`src/rtl/booth_pkg.sv`:
```
// Shared definitions for the sequential radix-2 Booth multiplier.
// Holds the FSM state encoding and the default operand width.
package booth_pkg;

   localparam int BOOTH_WIDTH_DEF = 4;

   typedef enum logic [1:0] {
      IDLE = 2'd0,
      RUN  = 2'd1,
      DONE = 2'd2
   } state_e;

endpackage

```
`src/rtl/booth_step.sv`:
```
// One radix-2 Booth step: conditional add/sub of M, then arithmetic right shift of {acc,Q,Q-1}.
// Purely combinational; the accumulator is one bit wider than the operands so -2^(WIDTH-1) negates cleanly.
module booth_step #(
   parameter int WIDTH = 4
) (
   input  logic [WIDTH:0]   acc,
   input  logic [WIDTH-1:0] q,
   input  logic             q_m1,
   input  logic [WIDTH-1:0] m,
   output logic [WIDTH:0]   acc_nxt,
   output logic [WIDTH-1:0] q_nxt,
   output logic             q_m1_nxt
);

   logic [WIDTH:0] m_ext;
   logic [WIDTH:0] sum;

   assign m_ext = {m[WIDTH-1], m};

   always_comb begin
      sum = acc;
      case ({q[0], q_m1})
         2'b01:   sum = acc + m_ext;
         2'b10:   sum = acc - m_ext;
         default: sum = acc;
      endcase
   end

   assign acc_nxt  = {sum[WIDTH], sum[WIDTH:1]};
   assign q_nxt    = {sum[0], q[WIDTH-1:1]};
   assign q_m1_nxt = q[0];

endmodule

```
`src/rtl/booth_seq_ctrl.sv`:
```
// Sequential signed Booth multiplier: done pulses WIDTH cycles after accept; start is ignored while busy (no queuing).
// Optional macro BOOTH_ZERO_SHORTCUT_EN: a zero operand finishes with P=0 in the cycle after accept.
module booth_seq_ctrl
   import booth_pkg::*;
#(
   parameter int WIDTH = BOOTH_WIDTH_DEF
) (
   input  logic                 clk,
   input  logic                 rst_n,
   input  logic                 start,
   input  logic [WIDTH-1:0]     A,
   input  logic [WIDTH-1:0]     M,
   output logic                 busy,
   output logic                 done,
   output logic [2*WIDTH-1:0]   P
);

   localparam int CW = (WIDTH > 2) ? $clog2(WIDTH) : 1;

   state_e           state;
   logic [WIDTH:0]   acc;
   logic [WIDTH-1:0] q;
   logic             q_m1;
   logic [WIDTH-1:0] m_reg;
   logic [CW-1:0]    cnt;

   logic [WIDTH:0]   st_acc;
   logic [WIDTH-1:0] st_q;
   logic             st_qm1;
   logic [WIDTH-1:0] st_m;
   logic [WIDTH:0]   nx_acc;
   logic [WIDTH-1:0] nx_q;
   logic             nx_qm1;
   logic             zero_op;
   logic             last_step;

   // The accept edge already performs the first step from a cleared accumulator,
   // so RUN only needs WIDTH-1 cycles and the result lands in the WIDTH-th cycle.
   always_comb begin
      st_acc = acc;
      st_q   = q;
      st_qm1 = q_m1;
      st_m   = m_reg;
      if (state == IDLE) begin
         st_acc = '0;
         st_q   = A;
         st_qm1 = 1'b0;
         st_m   = M;
      end
   end

   booth_step #(
      .WIDTH (WIDTH)
   ) u_step (
      .acc      (st_acc),
      .q        (st_q),
      .q_m1     (st_qm1),
      .m        (st_m),
      .acc_nxt  (nx_acc),
      .q_nxt    (nx_q),
      .q_m1_nxt (nx_qm1)
   );

`ifdef BOOTH_ZERO_SHORTCUT_EN
   assign zero_op = (A == '0) || (M == '0);
`else
   assign zero_op = 1'b0;
`endif

   assign last_step = (cnt == CW'(WIDTH - 2));
   assign busy      = (state != IDLE);

   always_ff @(posedge clk or negedge rst_n) begin
      if (!rst_n) begin
         state <= IDLE;
         acc   <= '0;
         q     <= '0;
         q_m1  <= 1'b0;
         m_reg <= '0;
         cnt   <= '0;
         done  <= 1'b0;
         P     <= '0;
      end else begin
         case (state)
            IDLE: begin
               done <= 1'b0;
               if (start) begin
                  m_reg <= M;
                  cnt   <= '0;
                  if (zero_op) begin
                     acc   <= '0;
                     q     <= '0;
                     q_m1  <= 1'b0;
                     P     <= '0;
                     done  <= 1'b1;
                     state <= DONE;
                  end else begin
                     acc   <= nx_acc;
                     q     <= nx_q;
                     q_m1  <= nx_qm1;
                     state <= RUN;
                  end
               end
            end
            RUN: begin
               acc  <= nx_acc;
               q    <= nx_q;
               q_m1 <= nx_qm1;
               if (last_step) begin
                  P     <= {nx_acc[WIDTH-1:0], nx_q};
                  done  <= 1'b1;
                  state <= DONE;
               end else begin
                  cnt <= cnt + 1'b1;
               end
            end
            DONE: begin
               done  <= 1'b0;
               state <= IDLE;
            end
            default: begin
               done  <= 1'b0;
               state <= IDLE;
            end
         endcase
      end
   end

endmodule
```
`config.mk`:
```
export PLATFORM = asap7
export DESIGN_NAME = booth_seq_ctrl
export DESIGN_NICKNAME = d
export VERILOG_FILES = /design/src/rtl/booth_pkg.sv /design/src/rtl/booth_step.sv /design/src/rtl/booth_seq_ctrl.sv
export SDC_FILE = /design/constraint.sdc
export NUM_CORES = 1
export LEC_CHECK = 0
export BUFFER_PORTS_ARGS = -buffer_cell BUFx2_ASAP7_75t_R
export CAP_MARGIN = 20
export CORE_MARGIN = 2
export CORE_UTILIZATION = 63
export CORNER = BC
export CTS_CLUSTER_DIAMETER = 8
export DETAILED_ROUTE_END_ITERATION = 6
export PLACE_DENSITY_LB_ADDON = 0.12
export SYNTH_ARGS = -nofsm -noshare
export SYNTH_HDL_FRONTEND = slang
export SYNTH_SLANG_ARGS = --single-unit
```
`constraint.sdc`:
```
# times in ps, capacitances in fF
create_clock -name clk -period 720 [get_ports clk]
set_input_delay 36 -clock clk [delete_from_list [all_inputs] [get_ports clk]]
set_output_delay 36 -clock clk [all_outputs]
set_load 5 [all_outputs]
```
`asap7_excerpts/config.mk`:
```
# Excerpt of asap7/config.mk
# A value set with ?= is a default, which the design's own settings replace.
export DONT_USE_CELLS          = *x1p*_ASAP7* *xp*_ASAP7*
export DONT_USE_CELLS          += SDF* ICG*
export MIN_ROUTING_LAYER       ?= M2
export MIN_CLK_ROUTING_LAYER   ?= M4
export MAX_ROUTING_LAYER       ?= M7
```
`asap7_excerpts/tech.lef`:
```
# Excerpt of asap7/lef/asap7_tech_1x_201209.lef
LAYER M1
  TYPE ROUTING ;
  DIRECTION VERTICAL ;
  PITCH 0.036 ;
  WIDTH 0.018 ;
END M1
LAYER M2
  TYPE ROUTING ;
  DIRECTION HORIZONTAL ;
  WIDTH 0.018 ;
  PITCH 0.045 0.036 ;
END M2
LAYER M3
  TYPE ROUTING ;
  DIRECTION VERTICAL ;
  PITCH 0.036 ;
  WIDTH 0.018 ;
END M3
LAYER M4
  TYPE ROUTING ;
  DIRECTION HORIZONTAL ;
  PITCH 0.048 ;
  WIDTH 0.024 ;
END M4
LAYER M5
  TYPE ROUTING ;
  DIRECTION VERTICAL ;
  PITCH 0.048 ;
  WIDTH 0.024 ;
END M5
LAYER M6
  TYPE ROUTING ;
  DIRECTION HORIZONTAL ;
  PITCH 0.064 ;
  WIDTH 0.032 ;
END M6
LAYER M7
  TYPE ROUTING ;
  DIRECTION VERTICAL ;
  PITCH 0.064 ;
  WIDTH 0.032 ;
  TYPE ROUTING ;
  DIRECTION VERTICAL ;
END M7
# Excerpt of asap7/lef/asap7sc7p5t_28_R_1x_220121a.lef
SITE asap7sc7p5t
  CLASS CORE ;
  SIZE 0.054 BY 0.270 ;
END asap7sc7p5t
```
`asap7_excerpts/setRC.tcl`:
```
# Excerpt of asap7/setRC.tcl
# kohm/um and fF/um, for estimates until the routed wires are extracted.
set_layer_rc -layer M2 -resistance 4.62311E-02 -capacitance 1.84542E-01
set_layer_rc -layer M3 -resistance 3.63251E-02 -capacitance 1.53955E-01
set_layer_rc -layer M4 -resistance 2.03083E-02 -capacitance 1.89434E-01
set_layer_rc -layer M5 -resistance 1.93005E-02 -capacitance 1.71593E-01
set_layer_rc -layer M6 -resistance 1.18619E-02 -capacitance 1.76146E-01
set_layer_rc -layer M7 -resistance 1.25311E-02 -capacitance 1.47030E-01
set_wire_rc -signal -resistance 3.23151E-02 -capacitance 1.73323E-01
set_wire_rc -clock -resistance 5.13971E-02 -capacitance 1.44549E-01
```
`asap7_excerpts/cells.lib`:
```
/* Excerpt of the cell library that the flow read, with its values unchanged. It holds, for a
   selection of cell families, the type with the most instances after synthesis of the first run.
   Some cells of the worst setup path after layout of the first run are included. Some of that
   path's arcs have their delay table, in full. Where several tables fit an arc's edges, the slowest
   sets its delay; tables that set no delay on this path are left out. Further tables are examples,
   with their first few index points only. Units and nominal conditions, the same in each file, are
   given once. Everything else is left out. */
/* asap7/lib/NLDM/asap7sc7p5t_AO_RVT_FF_nldm_211120.lib.gz */
library (asap7sc7p5t_AO_RVT_FF_nldm_211120) {
  delay_model : table_lookup;
  capacitive_load_unit (1,ff);
  leakage_power_unit : "1pW";
  time_unit : "1ps";
  voltage_unit : "1V";
  input_threshold_pct_fall : 50;
  input_threshold_pct_rise : 50;
  nom_temperature : 0;
  nom_voltage : 0.77;
  output_threshold_pct_fall : 50;
  output_threshold_pct_rise : 50;
  slew_lower_threshold_pct_fall : 10;
  slew_lower_threshold_pct_rise : 10;
  slew_upper_threshold_pct_fall : 90;
  slew_upper_threshold_pct_rise : 90;
  operating_conditions (PVT_0P77V_0C) {
    process : 1;
    temperature : 0;
    voltage : 0.77;
  }
  lu_table_template (delay_template_7x7_x1) {
    variable_1 : input_net_transition;
    variable_2 : total_output_net_capacitance;
  }
  cell (AO21x1_ASAP7_75t_R) {
    area : 0.08748;
    leakage_power () {
      value : 82.0151;
    }
    pin (Y) {
      direction : output;
      function : "(A1 * A2) + (B)";
      max_capacitance : 46.08;
    }
    pin (A1) {
      direction : input;
      capacitance : 0.620008;
    }
    pin (A2) {
      direction : input;
      capacitance : 0.634173;
    }
    pin (B) {
      direction : input;
      capacitance : 0.634463;
    }
  }
  cell (AOI22x1_ASAP7_75t_R) {
    area : 0.1458;
    pin (Y) {
      direction : output;
      function : "(!A1 * !B1) + (!A1 * !B2) + (!A2 * !B1) + (!A2 * !B2)";
      max_capacitance : 46.08;
      timing () {
        related_pin : "A2";
        timing_sense : negative_unate;
        timing_type : combinational;
        when : "(A1 * !B1 * B2)";
        cell_rise (delay_template_7x7_x1) {
          index_1 ("5, 10, 20, 40, 80, 160, 320");
          index_2 ("0.72, 1.44, 2.88, 5.76, 11.52, 23.04, 46.08");
          values ( \
            "8.3588, 10.314, 14.0665, 21.452, 36.1019, 65.2797, 123.576", \
            "9.84388, 11.6912, 15.4806, 22.9356, 37.6025, 66.7797, 125.049", \
            "12.3143, 14.6556, 18.6225, 25.9836, 40.6921, 69.8301, 128.122", \
            "15.7947, 18.8215, 23.9511, 32.3951, 47.1632, 76.4916, 134.293", \
            "20.6173, 24.5355, 31.0915, 42.2538, 59.7625, 89.0254, 146.912", \
            "27.6393, 32.6268, 41.1018, 55.6657, 78.5849, 114.418, 173.787", \
            "38.2919, 44.5603, 55.6535, 73.7382, 104.24, 150.652, 223.837" \
          );
        }
      }
    }
    pin (A1) {
      direction : input;
      capacitance : 1.19891;
    }
    pin (A2) {
      direction : input;
      capacitance : 1.33496;
    }
    pin (B1) {
      direction : input;
      capacitance : 1.10319;
    }
    pin (B2) {
      direction : input;
      capacitance : 1.24856;
    }
  }
}
/* asap7/lib/NLDM/asap7sc7p5t_INVBUF_RVT_FF_nldm_220122.lib.gz */
library (asap7sc7p5t_INVBUF_RVT_FF_nldm_211120) {
  cell (INVx1_ASAP7_75t_R) {
    area : 0.04374;
    leakage_power () {
      value : 32.6162;
    }
    pin (Y) {
      direction : output;
      function : "!A";
      max_capacitance : 46.08;
    }
    pin (A) {
      direction : input;
      capacitance : 0.683716;
    }
  }
}
/* asap7/lib/NLDM/asap7sc7p5t_OA_RVT_FF_nldm_211120.lib.gz */
library (asap7sc7p5t_OA_RVT_FF_nldm_211120) {
  lu_table_template (delay_template_7x7_x1) {
    variable_1 : input_net_transition;
    variable_2 : total_output_net_capacitance;
  }
  cell (OA211x2_ASAP7_75t_R) {
    area : 0.11664;
    pin (Y) {
      direction : output;
      function : "(A1 * B * C) + (A2 * B * C)";
      max_capacitance : 92.16;
      timing () {
        related_pin : "A2";
        timing_sense : positive_unate;
        timing_type : combinational;
        cell_fall (delay_template_7x7_x1) {
          index_1 ("5, 10, 20, 40, 80, 160, 320");
          index_2 ("1.44, 2.88, 5.76, 11.52, 23.04, 46.08, 92.16");
          values ( \
            "22.2619, 25.0591, 29.6048, 37.3094, 51.3001, 78.3218, 131.979", \
            "23.5575, 26.3436, 30.8953, 38.6125, 52.609, 79.6357, 133.335", \
            "26.6167, 29.4031, 33.9049, 41.622, 55.6125, 82.6471, 136.315", \
            "32.2548, 35.0184, 39.5436, 47.3294, 61.2242, 88.2751, 141.917", \
            "40.6716, 43.6046, 48.3554, 56.2732, 70.4795, 97.5142, 151.143", \
            "52.8442, 56.0481, 61.1071, 69.2472, 83.2346, 110.642, 164.012", \
            "70.808, 74.3536, 79.8881, 88.4913, 102.952, 129.892, 183.625" \
          );
        }
      }
    }
    pin (A1) {
      direction : input;
      capacitance : 0.541166;
    }
    pin (A2) {
      direction : input;
      capacitance : 0.570419;
    }
    pin (B) {
      direction : input;
      capacitance : 0.437017;
    }
    pin (C) {
      direction : input;
      capacitance : 0.447261;
    }
  }
}
/* asap7/lib/NLDM/asap7sc7p5t_SEQ_RVT_FF_nldm_220123.lib */
library (asap7sc7p5t_SEQ_RVT_FF_nldm_220123) {
  power_lut_template (passive_power_template_7x1) {
    variable_1 : input_transition_time;
  }
  cell (DFFASRHQNx1_ASAP7_75t_R) {
    area : 0.37908;
    leakage_power () {
      value : 190.671;
    }
    pin (QN) {
      direction : output;
      function : "IQN";
      max_capacitance : 46.08;
    }
    pin (CLK) {
      direction : input;
      capacitance : 0.503152;
      internal_power () {
        when : "(!D * !RESETN * !SETN * !QN)";
        rise_power (passive_power_template_7x1) {
          index_1 ("5, 10, 20");
          values ( \
            "0.3345, 0.32966, 0.324972" \
          );
        }
      }
    }
    pin (D) {
      direction : input;
      capacitance : 0.623429;
    }
    pin (RESETN) {
      direction : input;
      capacitance : 0.802909;
    }
    pin (SETN) {
      direction : input;
      capacitance : 1.16446;
    }
    ff (IQN,IQNN) {
      clear : "!SETN";
      clocked_on : "CLK";
      next_state : "!D";
      preset : "!RESETN";
    }
  }
}
```
### Use of the excerpt's cells after synthesis of the first run

Instances and area:

| cell type | number | area (um^2) |
|---|---|---|
| DFFASRHQNx1 | 26 | 9.856 |
| INVx1 | 20 | 0.875 |
| AO21x1 | 19 | 1.662 |
| OA211x2 | 7 | 0.816 |
| AOI22x1 | 1 | 0.146 |
| other types (26) | 108 | 11.941 |
| total | 181 | 25.296 |

### Slew, load and delay along the final worst setup path of the first run

With extracted wires. A load is pins plus wire; the timer also models wire resistance, so a delay can differ from the table's value at that load.

| start of the path | value |
|---|---|
| kind | register to register |
| clock arrival at the launching flip-flop | 38.2 ps |

Arcs:

| cell type | pins | transitions | input wire delay (ps) | slew at the input (ps) | load capacitance (fF) | arc delay (ps) | arrival at the output (ps) |
|---|---|---|---|---|---|---|---|
| DFFASRHQNx1 | CLK to QN | rise to fall | 0.0 | 33.0 | 10.33 | 75.5 | 113.7 |
| AND2x4 | B to Y | fall to fall | 0.4 | 65.5 | 28.24 | 41.8 | 155.8 |
| AOI22x1 | A2 to Y | fall to rise | 1.9 | 43.2 | 5.76 | 33.0 | 190.7 |
| AO21x1 | A2 to Y | rise to rise | 0.6 | 45.2 | 0.89 | 19.6 | 211.0 |
| AO21x1 | A1 to Y | rise to rise | 0.1 | 9.4 | 1.51 | 15.5 | 226.5 |
| OAI21x1 | B to Y | rise to fall | 0.1 | 12.3 | 2.30 | 11.7 | 238.3 |
| FAx1 | B to CON | fall to rise | 0.1 | 15.8 | 2.48 | 27.4 | 265.8 |
| INVx1 | A to Y | rise to fall | 0.1 | 44.6 | 0.71 | 9.5 | 275.4 |
| OA31x2 | B1 to Y | fall to fall | 0.1 | 12.2 | 3.61 | 25.4 | 300.9 |
| OR3x1 | B to Y | fall to fall | 0.2 | 15.6 | 0.54 | 20.9 | 322.0 |
| OA211x2 | C to Y | fall to fall | 0.1 | 7.6 | 1.37 | 27.8 | 349.8 |
| OA211x2 | A2 to Y | fall to fall | 0.1 | 10.9 | 0.69 | 22.4 | 372.3 |

| at the end point | value |
|---|---|
| arrival time | 372.3 ps |
| required time | 755.9 ps |
| setup slack | 383.6 ps |

==> out/results.tsv, run 1 <==
stage	metric	value	unit
status	outcome	finished clean	
placed_design	Cells after DPL	264	
floorplanning	core area	37.2	µm²
clock_network	CTS resizes	0	
critical_path	CP Max Fanout	26	
critical_path	Worst path slowest cell	DFFASRHQNx1	
job	Max-Cap Viols	0	
synthesis	Yosys top cell area share	39.0	%
critical_path	worst path arrival time	372	ps
synthesis	top post-synthesis cells by area	DFFASRHQNx1 39%, AO21x1 6.6%, AOI21x1 6.0%, OA21x2 5.2%, NAND2x1 5.2%	
synthesis	synthesized cell area	25.3	µm²
layout	area grow syn2layout	14.3	%
clock_network	Bufs on Longest Clock Path	2	
critical_path	startpoint type of the worst setup path	flip-flop	
drt	Iter 0 DRT Violations	30	
layout	Biggest register	P	
drt	max layer used	M5	
layout	ANT cells	0	
critical_path	critical-path cell list	AND2x4, AOI22x1, AO21x1, AO21x1, OAI21x1, FAx1, INVx1, OA31x2, OR3x1, OA211x2, OA211x2	
timing	Worst slew margin	64.8	%
timing	Post-Route Skew	3.38	ps
layout	Final Util	77.7	%
hold_path	Hold/Removal Path Class	input port to asynchronous set/reset pin	
drt	Routed Antenna Nets	0	
timing	period utilization	46.7	%
drt	routed wire length	492	µm
drt	M3 WL	277	µm
synthesis	largest family of logic cells by synthesized area	compound AO/OA/AOI/OAI gates	
timing	final setup TNS	0	ps
synthesis	yosys synthesis warning count	1	
floorplanning	io pins	21	
critical_path	Worst setup EP type	flip-flop	
clock_network	worst skew pair latency	38	ps
global_route	largest net degree at the start of global routing	27	
floorplanning	Initial Utilization	68.0	%
layout	final cell count without fillers	268	
floorplanning	Die Y	10.3	µm
timing	final setup fails	0	
floorplanning	DIE AREA	107	µm²
layout	Nets	238	
layout	max reg flops	8	
clock_network	total CTS buffers	3	
placed_design	HPWL after DPL	405	µm
timing	final slew viol count	0	
placed_design	worst slack, placed	391	ps
clock_network	# hold bufs at CTS	0	
critical_path	Worst Path Class, Setup	flip-flop to flip-flop	
timing	Final WS setup	384	ps
synthesis	xor and xnor area share after synthesis	1.90	%
drt	via count	1787	
global_route	vias in the first global route	1744	
drt	M2 WL	168	µm
critical_path	worst path required time	756	ps
synthesis	Compound-Gate Fraction of Synth Area	30.5	%
placed_design	PortBufs	20	
layout	layout cell share with drive strength beyond 1	27.2	%
timing	min Tclk post-route	336	ps
clock_network	depth of the CTS H-tree	1	
synthesis	cell taking the most area after synthesis	DFFASRHQNx1	
drt	Vias per Instance	6.67	
synthesis	adder-cell area share of the yosys netlist	1.61	%
drt	drt drc	0	
synthesis	synthesized area per cell	0.140	µm²
clock_network	CTS tree	done	
clock_network	Sink Count	26	
synthesis	register area share after synthesis	39.0	%
timing	Hold Fails Final Rpt	0	
global_route	Congestion Overflow GR	0	
synthesis	post-synthesis cell type count	31	
placed_design	GP Congestion	0.504	
drt	Pre-antenna DRT Iters	3	
drt	Avg WL per Cell	1.84	µm
global_route	Total GRT Usage	5.72	%
global_route	first-pass GRT wire length	808	µm
floorplanning	Die Wd	10.3	µm
timing	unrepaired setup endpoints after global routing	false	
timing	Worst-Margin Slew	113	ps
clock_network	Root Buffer	BUFx2	
clock_network	Reg clk slew, reported paths	33	ps
synthesis	number of synthesized register bits	26	
clock_network	post-CTS setup buffers	0	
critical_path	Critical path buffers and inverters	1	
critical_path	largest delay contributor family on the critical path	compound AO/OA/AOI/OAI gates	
floorplanning	row count	22	
critical_path	largest stage delay on the critical path	75	ps
synthesis	Simple-Gate Fraction of Synth Area	20.9	%
synthesis	Mapped Cells	181	
timing	Fmax achieved	2970	MHz
drt	M4 Wirelength	34	µm
==> kinds of logic after synthesis <==
| kind of cell | Yosys count |
|---|---|
| AO/OA/AOI/OAI | 67 |
| buffers and inverters | 27 |
| flip-flops | 26 |
| AND/OR/NAND/NOR | 55 |
| other | 1 |
| XOR/XNOR | 3 |
| adder cells (fa/ha/maj) | 2 |
==> metal layers <==
layer  global-route usage [%]  vias to the layer above
M1                          -                      689
M2                       11.3                      988
M3                       13.2                       93
M4                       1.37                       17
M5                       1.53                        0
M6                          0                        0
M7                          0                        -
==> area by class of cell <==
cell class                 instances  area [µm²]
tap                               44        1.28
clock buffer                       3       0.219
timing repair buffer              20        1.46
tie                               26        1.14
fill                             182        8.30
sequential                        26        9.86
inverter                          21       0.977
clock inverter                     1      0.0729
multi-input combinational        127        13.9
==> layout by cell type, fill, tap and decap left out, drive strengths merged, types with 6 or more instances in the layout <==
master,n
AOI21,13
BUF,23
INV,22
OA21,13
AO21,20
TIEHI,26
AND3,7
OA211,7
NOR2,8
AND2,8
NAND2,15
OR3,6
DFFASRHQN,26
==> cells in the mapped netlist (all sizes together) <==
cell type / count
DFFASRHQN: 26
INV: 21
AO21: 20
NAND2: 15
AOI21: 13
OA21: 13
AND2: 8
NOR2: 8
AND3: 7
OA211: 7
BUF: 6
OR3: 6
OAI21: 5
AND4: 4
NAND3: 3
XNOR2: 3
AND5: 2
AO31: 2
AOI221: 2
FA: 2
OA31: 2
AO32: 1
AOI22: 1
NOR3: 1
OAI22: 1
OR4: 1
TIEHI: 1
==> per-stage QoR <==
step	hold slack (ps)	instance area, µm²
after floorplan	19.1	26.4
after global placement	39.2	28.6
after detailed placement	39.3	28.6
after CTS	5.07	28.9
after global routing	1.99	28.9
final	4.85	28.9
==> final timing paths <==
kind,start,to,slack (ps),cells after the start
hold / removal,rst_n,done$_DFFE_PN0P_,5,1
max in group asynchronous,rst_n,m_reg[0]$_DFFE_PN0P_,696,1
setup reg to reg,state[1]$_DFFE_PN0P_,acc[3]$_DFFE_PN0P_,384,11
hold reg to reg,P[1]$_DFFE_PN0P_,P[1]$_DFFE_PN0P_,40,1
setup / recovery,state[1]$_DFFE_PN0P_,acc[3]$_DFFE_PN0P_,384,11
min in group clk,M[2],m_reg[2]$_DFFE_PN0P_,10,2
Power of run 1 is not shown: default switching activity piles up to over one toggle a cycle in this logic, so the estimate is an artifact.
==> run 2: changes to the inputs <==
--- a/config.mk
+++ b/config.mk
@@ -5,10 +5,11 @@
 export SDC_FILE = /design/constraint.sdc
 export NUM_CORES = 1
 export LEC_CHECK = 0
+export ABC_AREA = 1
 export BUFFER_PORTS_ARGS = -buffer_cell BUFx2_ASAP7_75t_R
 export CAP_MARGIN = 20
 export CORE_MARGIN = 2
-export CORE_UTILIZATION = 63
+export CORE_UTILIZATION = 59
 export CORNER = BC
 export CTS_CLUSTER_DIAMETER = 8
 export DETAILED_ROUTE_END_ITERATION = 6
==> constraint.sdc (replaced) <==
# times in ps, capacitances in fF
create_clock -name clk -period 330 [get_ports clk]
set_input_delay 16.5 -clock clk [delete_from_list [all_inputs] [get_ports clk]]
set_output_delay 16.5 -clock clk [all_outputs]
set_load 5 [all_outputs]
==> out/results.tsv, run 2 <==
stage	metric	value	unit	change
drt	Routed Antenna Nets	0		unchanged
drt	drt drc	0		unchanged
timing	final setup fails	0		unchanged
synthesis	cell taking the most area after synthesis	DFFASRHQNx1		unchanged
drt	Vias per Instance	5.74		was 6.67
critical_path	FF-to-FF setup slack	27	ps	was 384 ps
hold_path	Hold Path Depth	4		
clock_network	CTS tree	done		unchanged
critical_path	Worst setup EP type	flip-flop		unchanged
synthesis	Yosys top cell area share	39.5	%	was 39.0%
critical_path	worst path required time	358	ps	was 756 ps
synthesis	leading cell types by count after synthesis	26 x DFFASRHQNx1, 25 x NOR2x1, 24 x INVx1		was 26 x DFFASRHQNx1, 20 x INVx1, 19 x AO21x1
floorplanning	row count	23		was 22
synthesis	register area share after synthesis	39.5	%	was 39.0%
critical_path	worst path arrival time	331	ps	was 372 ps
critical_path	critical-path cell list	AOI21x1, INVx1, OAI21x1, NAND2x1, XOR2x2, FAx1, FAx1, NOR2x1, AO21x1, NOR2x1, AO21x1		was AND2x4, AOI22x1, AO21x1, AO21x1, OAI21x1, FAx1, INVx1, OA31x2, OR3x1, OA211x2, OA211x2
synthesis	yosys synthesis warning count	1		unchanged
drt	Pre-antenna DRT Iters	4		was 3
clock_network	Bufs on Longest Clock Path	2		unchanged
placed_design	GP Congestion	0.511		was 0.504
floorplanning	core area	39.9	µm²	was 37.2 µm²
floorplanning	Die Wd	10.5	µm	was 10.3 µm
clock_network	Sink Count	26		unchanged
timing	Worst slew margin	69.0	%	was 64.8%
critical_path	startpoint type of the worst setup path	flip-flop		unchanged
synthesis	top-count cell post-synth	DFFASRHQNx1		unchanged
drt	Avg WL per Cell	1.47	µm	was 1.84 µm
layout	Fillers	221		was 182
layout	ANT cells	0		unchanged
critical_path	CP Max Fanout	11		was 26
clock_network	Root Buffer	BUFx2		unchanged
synthesis	Mapped Cells	184		was 181
critical_path	Worst Path Class, Setup	flip-flop to flip-flop		unchanged
synthesis	post-synthesis cell type count	25		was 31
global_route	largest net degree at the start of global routing	27		unchanged
layout	area grow syn2layout	16.9	%	was 14.3%
drt	routed wire length	414	µm	was 492 µm
layout	Biggest register	P		unchanged
floorplanning	Die Y	10.5	µm	was 10.3 µm
floorplanning	Initial Utilization	62.5	%	was 68.0%
clock_network	# hold bufs at CTS	6		was 0
placed_design	PortBufs	20		unchanged
timing	Worst-Margin Slew	99.2	ps	was 113 ps
placed_design	Cells after DPL	272		was 264
clock_network	CTS resizes	0		unchanged
clock_network	depth of the CTS H-tree	1		unchanged
layout	Final Util	73.0	%	was 77.7%
job	Max-Cap Viols	0		unchanged
drt	via count	1620		was 1787
synthesis	synthesized cell area	24.9	µm²	was 25.3 µm²
clock_network	worst skew pair latency	38	ps	about the same
global_route	Total GRT Usage	4.76	%	was 5.72%
layout	most frequent cells in the layout	29 x BUFx2, 26 x DFFASRHQNx1, 26 x TIEHIx1, 25 x NOR2x1, 24 x INVx1		was 26 x DFFASRHQNx1, 26 x TIEHIx1, 23 x BUFx2, 20 x INVx1, 19 x AO21x1
clock_network	Reg clk slew, reported paths	34	ps	was 33 ps
layout	final cell count without fillers	282		was 268
timing	period utilization	91.9	%	was 46.7%
drt	M3 WL	215	µm	was 277 µm
synthesis	number of synthesized register bits	26		unchanged
critical_path	Reg2Reg Depth	11		unchanged
timing	Fmax achieved	3300	MHz	was 2970 MHz
global_route	vias in the first global route	1579		was 1744
timing	final slew viol count	0		unchanged
timing	Post-Route Skew	3.80	ps	was 3.38 ps
global_route	Congestion Overflow GR	0		unchanged
clock_network	post-CTS setup buffers	0		unchanged
layout	commonest non-fill, non-tap cell in the layout	BUFx2		
placed_design	HPWL after DPL	337	µm	was 405 µm
layout	max reg flops	8		unchanged
critical_path	Worst path slowest cell	DFFASRHQNx1		unchanged
timing	final setup TNS	0	ps	unchanged
layout	layout cell share with drive strength beyond 1	26.7	%	was 27.2%
global_route	first-pass GRT wire length	708	µm	was 808 µm
hold_path	Hold/Removal Path Class	input port to flip-flop		was input port to asynchronous set/reset pin
drt	M2 WL	146	µm	was 168 µm
floorplanning	io pins	21		unchanged
synthesis	top post-synthesis cells by area	DFFASRHQNx1 40%, NOR2x1 8.8%, AOI21x1 8.0%, AO21x1 7.0%, NAND2x1 5.3%		was DFFASRHQNx1 39%, AO21x1 6.6%, AOI21x1 6.0%, OA21x2 5.2%, NAND2x1 5.2%
layout	Nets	250		was 238
status	outcome	finished clean		unchanged
floorplanning	DIE AREA	110	µm²	was 107 µm²
synthesis	share of synthesized registers carrying an async set or reset	100	%	unchanged
drt	Iter 0 DRT Violations	42		was 30
synthesis	synthesized area per cell	0.135	µm²	was 0.140 µm²
synthesis	Main synth FF type	DFFASRHQNx1		unchanged
timing	unrepaired setup endpoints after global routing	false		unchanged
drt	M4 Wirelength	40	µm	was 34 µm
critical_path	largest stage delay on the critical path	83	ps	was 75 ps
timing	Hold Fails Final Rpt	0		unchanged
timing	min Tclk post-route	303	ps	was 336 ps
clock_network	total CTS buffers	3		unchanged
==> run 2: cell count changes after synthesis, moves of 4 or more <==
cell	change
AOI21x1	+4
OR3x1	-6
INVx1	+4
NOR2x1	+17
OA21x2	-4
AND3x1	-6
AND4x1	-4
OA211x2	-7
==> run 2: area by class of cell <==
type / count / area (µm²) / area share, %
clock inverter: 1 / 0.0729 / 0.250
tie: 26 / 1.14 / 3.90
sequential: 26 / 9.86 / 33.8
timing repair buffer: 28 / 2.07 / 7.10
tap: 46 / 1.34 / 4.60
multi-input combinational: 122 / 12.9 / 44.3
inverter: 30 / 1.53 / 5.25
clock buffer: 3 / 0.219 / 0.750
==> run 2: logic make-up (layout without fill, tap and decap cells) <==
logic type	count (synthesis)	after routing	synth area share, %
simple gates	60	60	24.0
compound gates	55	55	22.8
buf+inv	35	62	8.48
flops	26	26	39.5
xor+xnor	5	5	3.33
fa+ha+maj	2	2	1.64
other cells	1	26	0.175
==> run 2: worst paths after layout <==
path | start | end
max | state[1]$_DFFE_PN0P_ | acc[1]$_DFFE_PN0P_
min | A[3] | q[2]$_DFFE_PN0P_
max reg2reg | state[1]$_DFFE_PN0P_ | acc[1]$_DFFE_PN0P_
min reg2reg | P[6]$_DFFE_PN0P_ | P[6]$_DFFE_PN0P_
max in group asynchronous | rst_n | acc[2]$_DFFE_PN0P_
min in group asynchronous | rst_n | acc[3]$_DFFE_PN0P_
==> run 2: stage by stage <==
step | hold WS [ps] | cell area (µm²) | setup WS, ps
floorplan | -0.403 | 26.0 | 50.6
global placement | 31.2 | 28.4 | 36.0
detailed placement | 31.5 | 28.4 | 30.7
CTS | 2.17 | 29.1 | 26.9
global route | 1.70 | 29.1 | 13.6
finish | 2.57 | 29.1 | 26.9
==> run 2: metal layers <==
layer	GRT usage [%]	up-vias	part of all wire, %
M1	-	648	-
M2	9.87	881	35
M3	10.0	80	52
M4	1.82	11	9.7
M5	1.27	0	2.7
M6	0	0	0
M7	0	-	0
==> run 2: critical path, delay by kind of cell, from the launching register on <==
kind | cells | cell delay (ps)
buf+inv | 1 | 12
xor+xnor | 1 | 24
simple gates | 3 | 35
flops | 1 | 83
compound gates | 4 | 71
fa+ha+maj | 2 | 65
Power of run 2 is left out for the same reason.
==> run 3: changes to the inputs <==
--- a/config.mk
+++ b/config.mk
@@ -11,6 +11,7 @@
 export CORE_MARGIN = 2
 export CORE_UTILIZATION = 59
 export CORNER = BC
+export CTS_BUF_LIST = BUFx8_ASAP7_75t_R BUFx16f_ASAP7_75t_R
 export CTS_CLUSTER_DIAMETER = 8
 export DETAILED_ROUTE_END_ITERATION = 6
 export PLACE_DENSITY_LB_ADDON = 0.12
==> out/results.tsv, run 3 (synthesis results as in run 2) <==
stage	metric	value	unit	change
floorplanning	io pins	21		unchanged
critical_path	startpoint type of the worst setup path	flip-flop		unchanged
layout	Nets	249		was 250
global_route	vias in the first global route	1566		was 1579
placed_design	worst slack, placed	30.7	ps	unchanged
clock_network	Root Buffer	BUFx8		was BUFx2
critical_path	CP Max Fanout	11		unchanged
critical_path	Worst path slowest cell	DFFASRHQNx1		unchanged
critical_path	Levels on crit path	11		unchanged
clock_network	Reg clk slew, reported paths	14	ps	was 34 ps
floorplanning	Die Wd	10.5	µm	unchanged
status	outcome	finished clean		unchanged
timing	min Tclk post-route	302	ps	was 303 ps
floorplanning	DIE AREA	110	µm²	unchanged
layout	ANT cells	0		unchanged
critical_path	largest stage delay on the critical path	79	ps	was 83 ps
clock_network	# hold bufs at CTS	5		was 6
drt	Pre-antenna DRT Iters	4		unchanged
placed_design	PortBufs	20		unchanged
placed_design	Cells after DPL	272		unchanged
clock_network	depth of the CTS H-tree	1		unchanged
drt	via count	1613		was 1620
floorplanning	row count	23		unchanged
timing	final setup fails	0		unchanged
job	Max-Cap Viols	0		unchanged
clock_network	CTS tree	done		unchanged
drt	Vias per Instance	5.74		about the same
global_route	Total GRT Usage	4.80	%	was 4.76%
timing	final setup TNS	0	ps	unchanged
clock_network	worst skew pair latency	35	ps	was 38 ps
timing	Fmax achieved	3310	MHz	was 3300 MHz
timing	Final WS setup	27.5	ps	was 26.9 ps
critical_path	worst path required time	353	ps	was 358 ps
floorplanning	core area	39.9	µm²	unchanged
drt	drt drc	0		unchanged
critical_path	worst path arrival time	326	ps	was 331 ps
timing	Hold Fails Final Rpt	0		unchanged
clock_network	Bufs on Longest Clock Path	2		unchanged
timing	period utilization	91.7	%	was 91.9%
timing	Worst-Margin Slew	101	ps	was 99.2 ps
clock_network	total CTS buffers	3		unchanged
layout	Fillers	222		was 221
layout	final cell count without fillers	281		was 282
critical_path	Critical path buffers and inverters	1		unchanged
timing	final hold slack	1.26	ps	was 2.57 ps
clock_network	Sink Count	26		unchanged
global_route	Congestion Overflow GR	0		unchanged
critical_path	critical-path cell list	AOI21x1, INVx1, OAI21x1, NAND2x1, XOR2x2, FAx1, FAx1, NOR2x1, AO21x1, NOR2x1, AO21x1		unchanged
timing	Worst slew margin	68.5	%	was 69.0%
timing	unrepaired setup endpoints after global routing	false		unchanged
drt	Routed Antenna Nets	0		unchanged
layout	most frequent cells in the layout	26 x DFFASRHQNx1, 26 x TIEHIx1, 25 x NOR2x1, 25 x BUFx2, 24 x INVx1		was 29 x BUFx2, 26 x DFFASRHQNx1, 26 x TIEHIx1, 25 x NOR2x1, 24 x INVx1
floorplanning	Initial Utilization	62.5	%	unchanged
critical_path	Worst Path Class, Setup	flip-flop to flip-flop		unchanged
layout	Biggest register	P		unchanged
placed_design	GP Congestion	0.511		unchanged
clock_network	post-CTS setup buffers	0		unchanged
global_route	first-pass GRT wire length	709	µm	was 708 µm
layout	max reg flops	8		unchanged
placed_design	HPWL after DPL	337	µm	unchanged
timing	Post-Route Skew	1.72	ps	was 3.80 ps
critical_path	FF-to-FF setup slack	28	ps	was 27 ps
drt	Iter 0 DRT Violations	32		was 42
critical_path	largest delay contributor family on the critical path	flip-flops		unchanged
critical_path	Worst setup EP type	flip-flop		unchanged
layout	area grow syn2layout	17.8	%	was 16.9%
layout	layout cell share with drive strength beyond 1	26.4	%	was 26.7%
global_route	largest net degree at the start of global routing	27		unchanged
floorplanning	Die Y	10.5	µm	unchanged
drt	routed wire length	416	µm	was 414 µm
timing	final slew viol count	0		unchanged
critical_path	Reg2Reg Depth	11		unchanged
clock_network	CTS resizes	0		unchanged
hold_path	Hold/Removal Path Class	input port to asynchronous set/reset pin		was input port to flip-flop
drt	Avg WL per Cell	1.48	µm	was 1.47 µm
[run 3: changes by cell type in the layout (fill, tap and decap cells not counted)]
cell	previous run	this run
BUFx2	29	25
BUFx8	0	3
[run 3: worst paths after layout]
| check | to | startpoint |
|---|---|---|
| min reg2reg | P[6]$_DFFE_PN0P_ | P[6]$_DFFE_PN0P_ |
| min in group clk | q[2]$_DFFE_PN0P_ | A[3] |
| max in group asynchronous | acc[2]$_DFFE_PN0P_ | rst_n |
| max reg2reg | acc[1]$_DFFE_PN0P_ | state[1]$_DFFE_PN0P_ |
| max | acc[1]$_DFFE_PN0P_ | state[1]$_DFFE_PN0P_ |
| min | P[6]$_DFFE_PN0P_ | rst_n |
[run 3: cell type report]
class                           instances  area [µm²]  area share [%]
Clock buffer                            3       0.525            1.79
Clock inverter                          1      0.0729           0.248
Timing Repair Buffer                   27        2.00            6.80
Multi-Input combinational cell        122        12.9            44.0
Tie cell                               26        1.14            3.87
Sequential cell                        26        9.86            33.5
Tap cell                               46        1.34            4.57
Inverter                               30        1.53            5.21
[run 3: routing by layer]
| metal | vias up | track usage [%] | wire length (µm) |
|---|---|---|---|
| M6 | 0 | 0 | 0 |
| M5 | 0 | 1.16 | 11 |
| M7 | - | 0 | 0 |
| M2 | 889 | 10.1 | 148 |
| M3 | 67 | 10.1 | 221 |
| M1 | 646 | - | - |
| M4 | 11 | 1.82 | 35 |
[run 3: worst register-to-register path: cells and delay by family (launching register included)]
kind	cells	stage delay [ps]
xor+xnor	1	24
fa+ha+maj	2	65
simple gates	3	37
flops	1	79
buf+inv	1	12
compound gates	4	72
[run 3: per-stage QoR]
| step | utilization [%] | instance area, µm² |
|---|---|---|
| floorplan | - | 26.0 |
| global placement | 71.2 | 28.4 |
| detailed placement | 71.2 | 28.4 |
| CTS | 73.6 | 29.4 |
| global route | 73.6 | 29.4 |
| finish | 73.6 | 29.4 |
Power of run 3 is left out for the same reason.
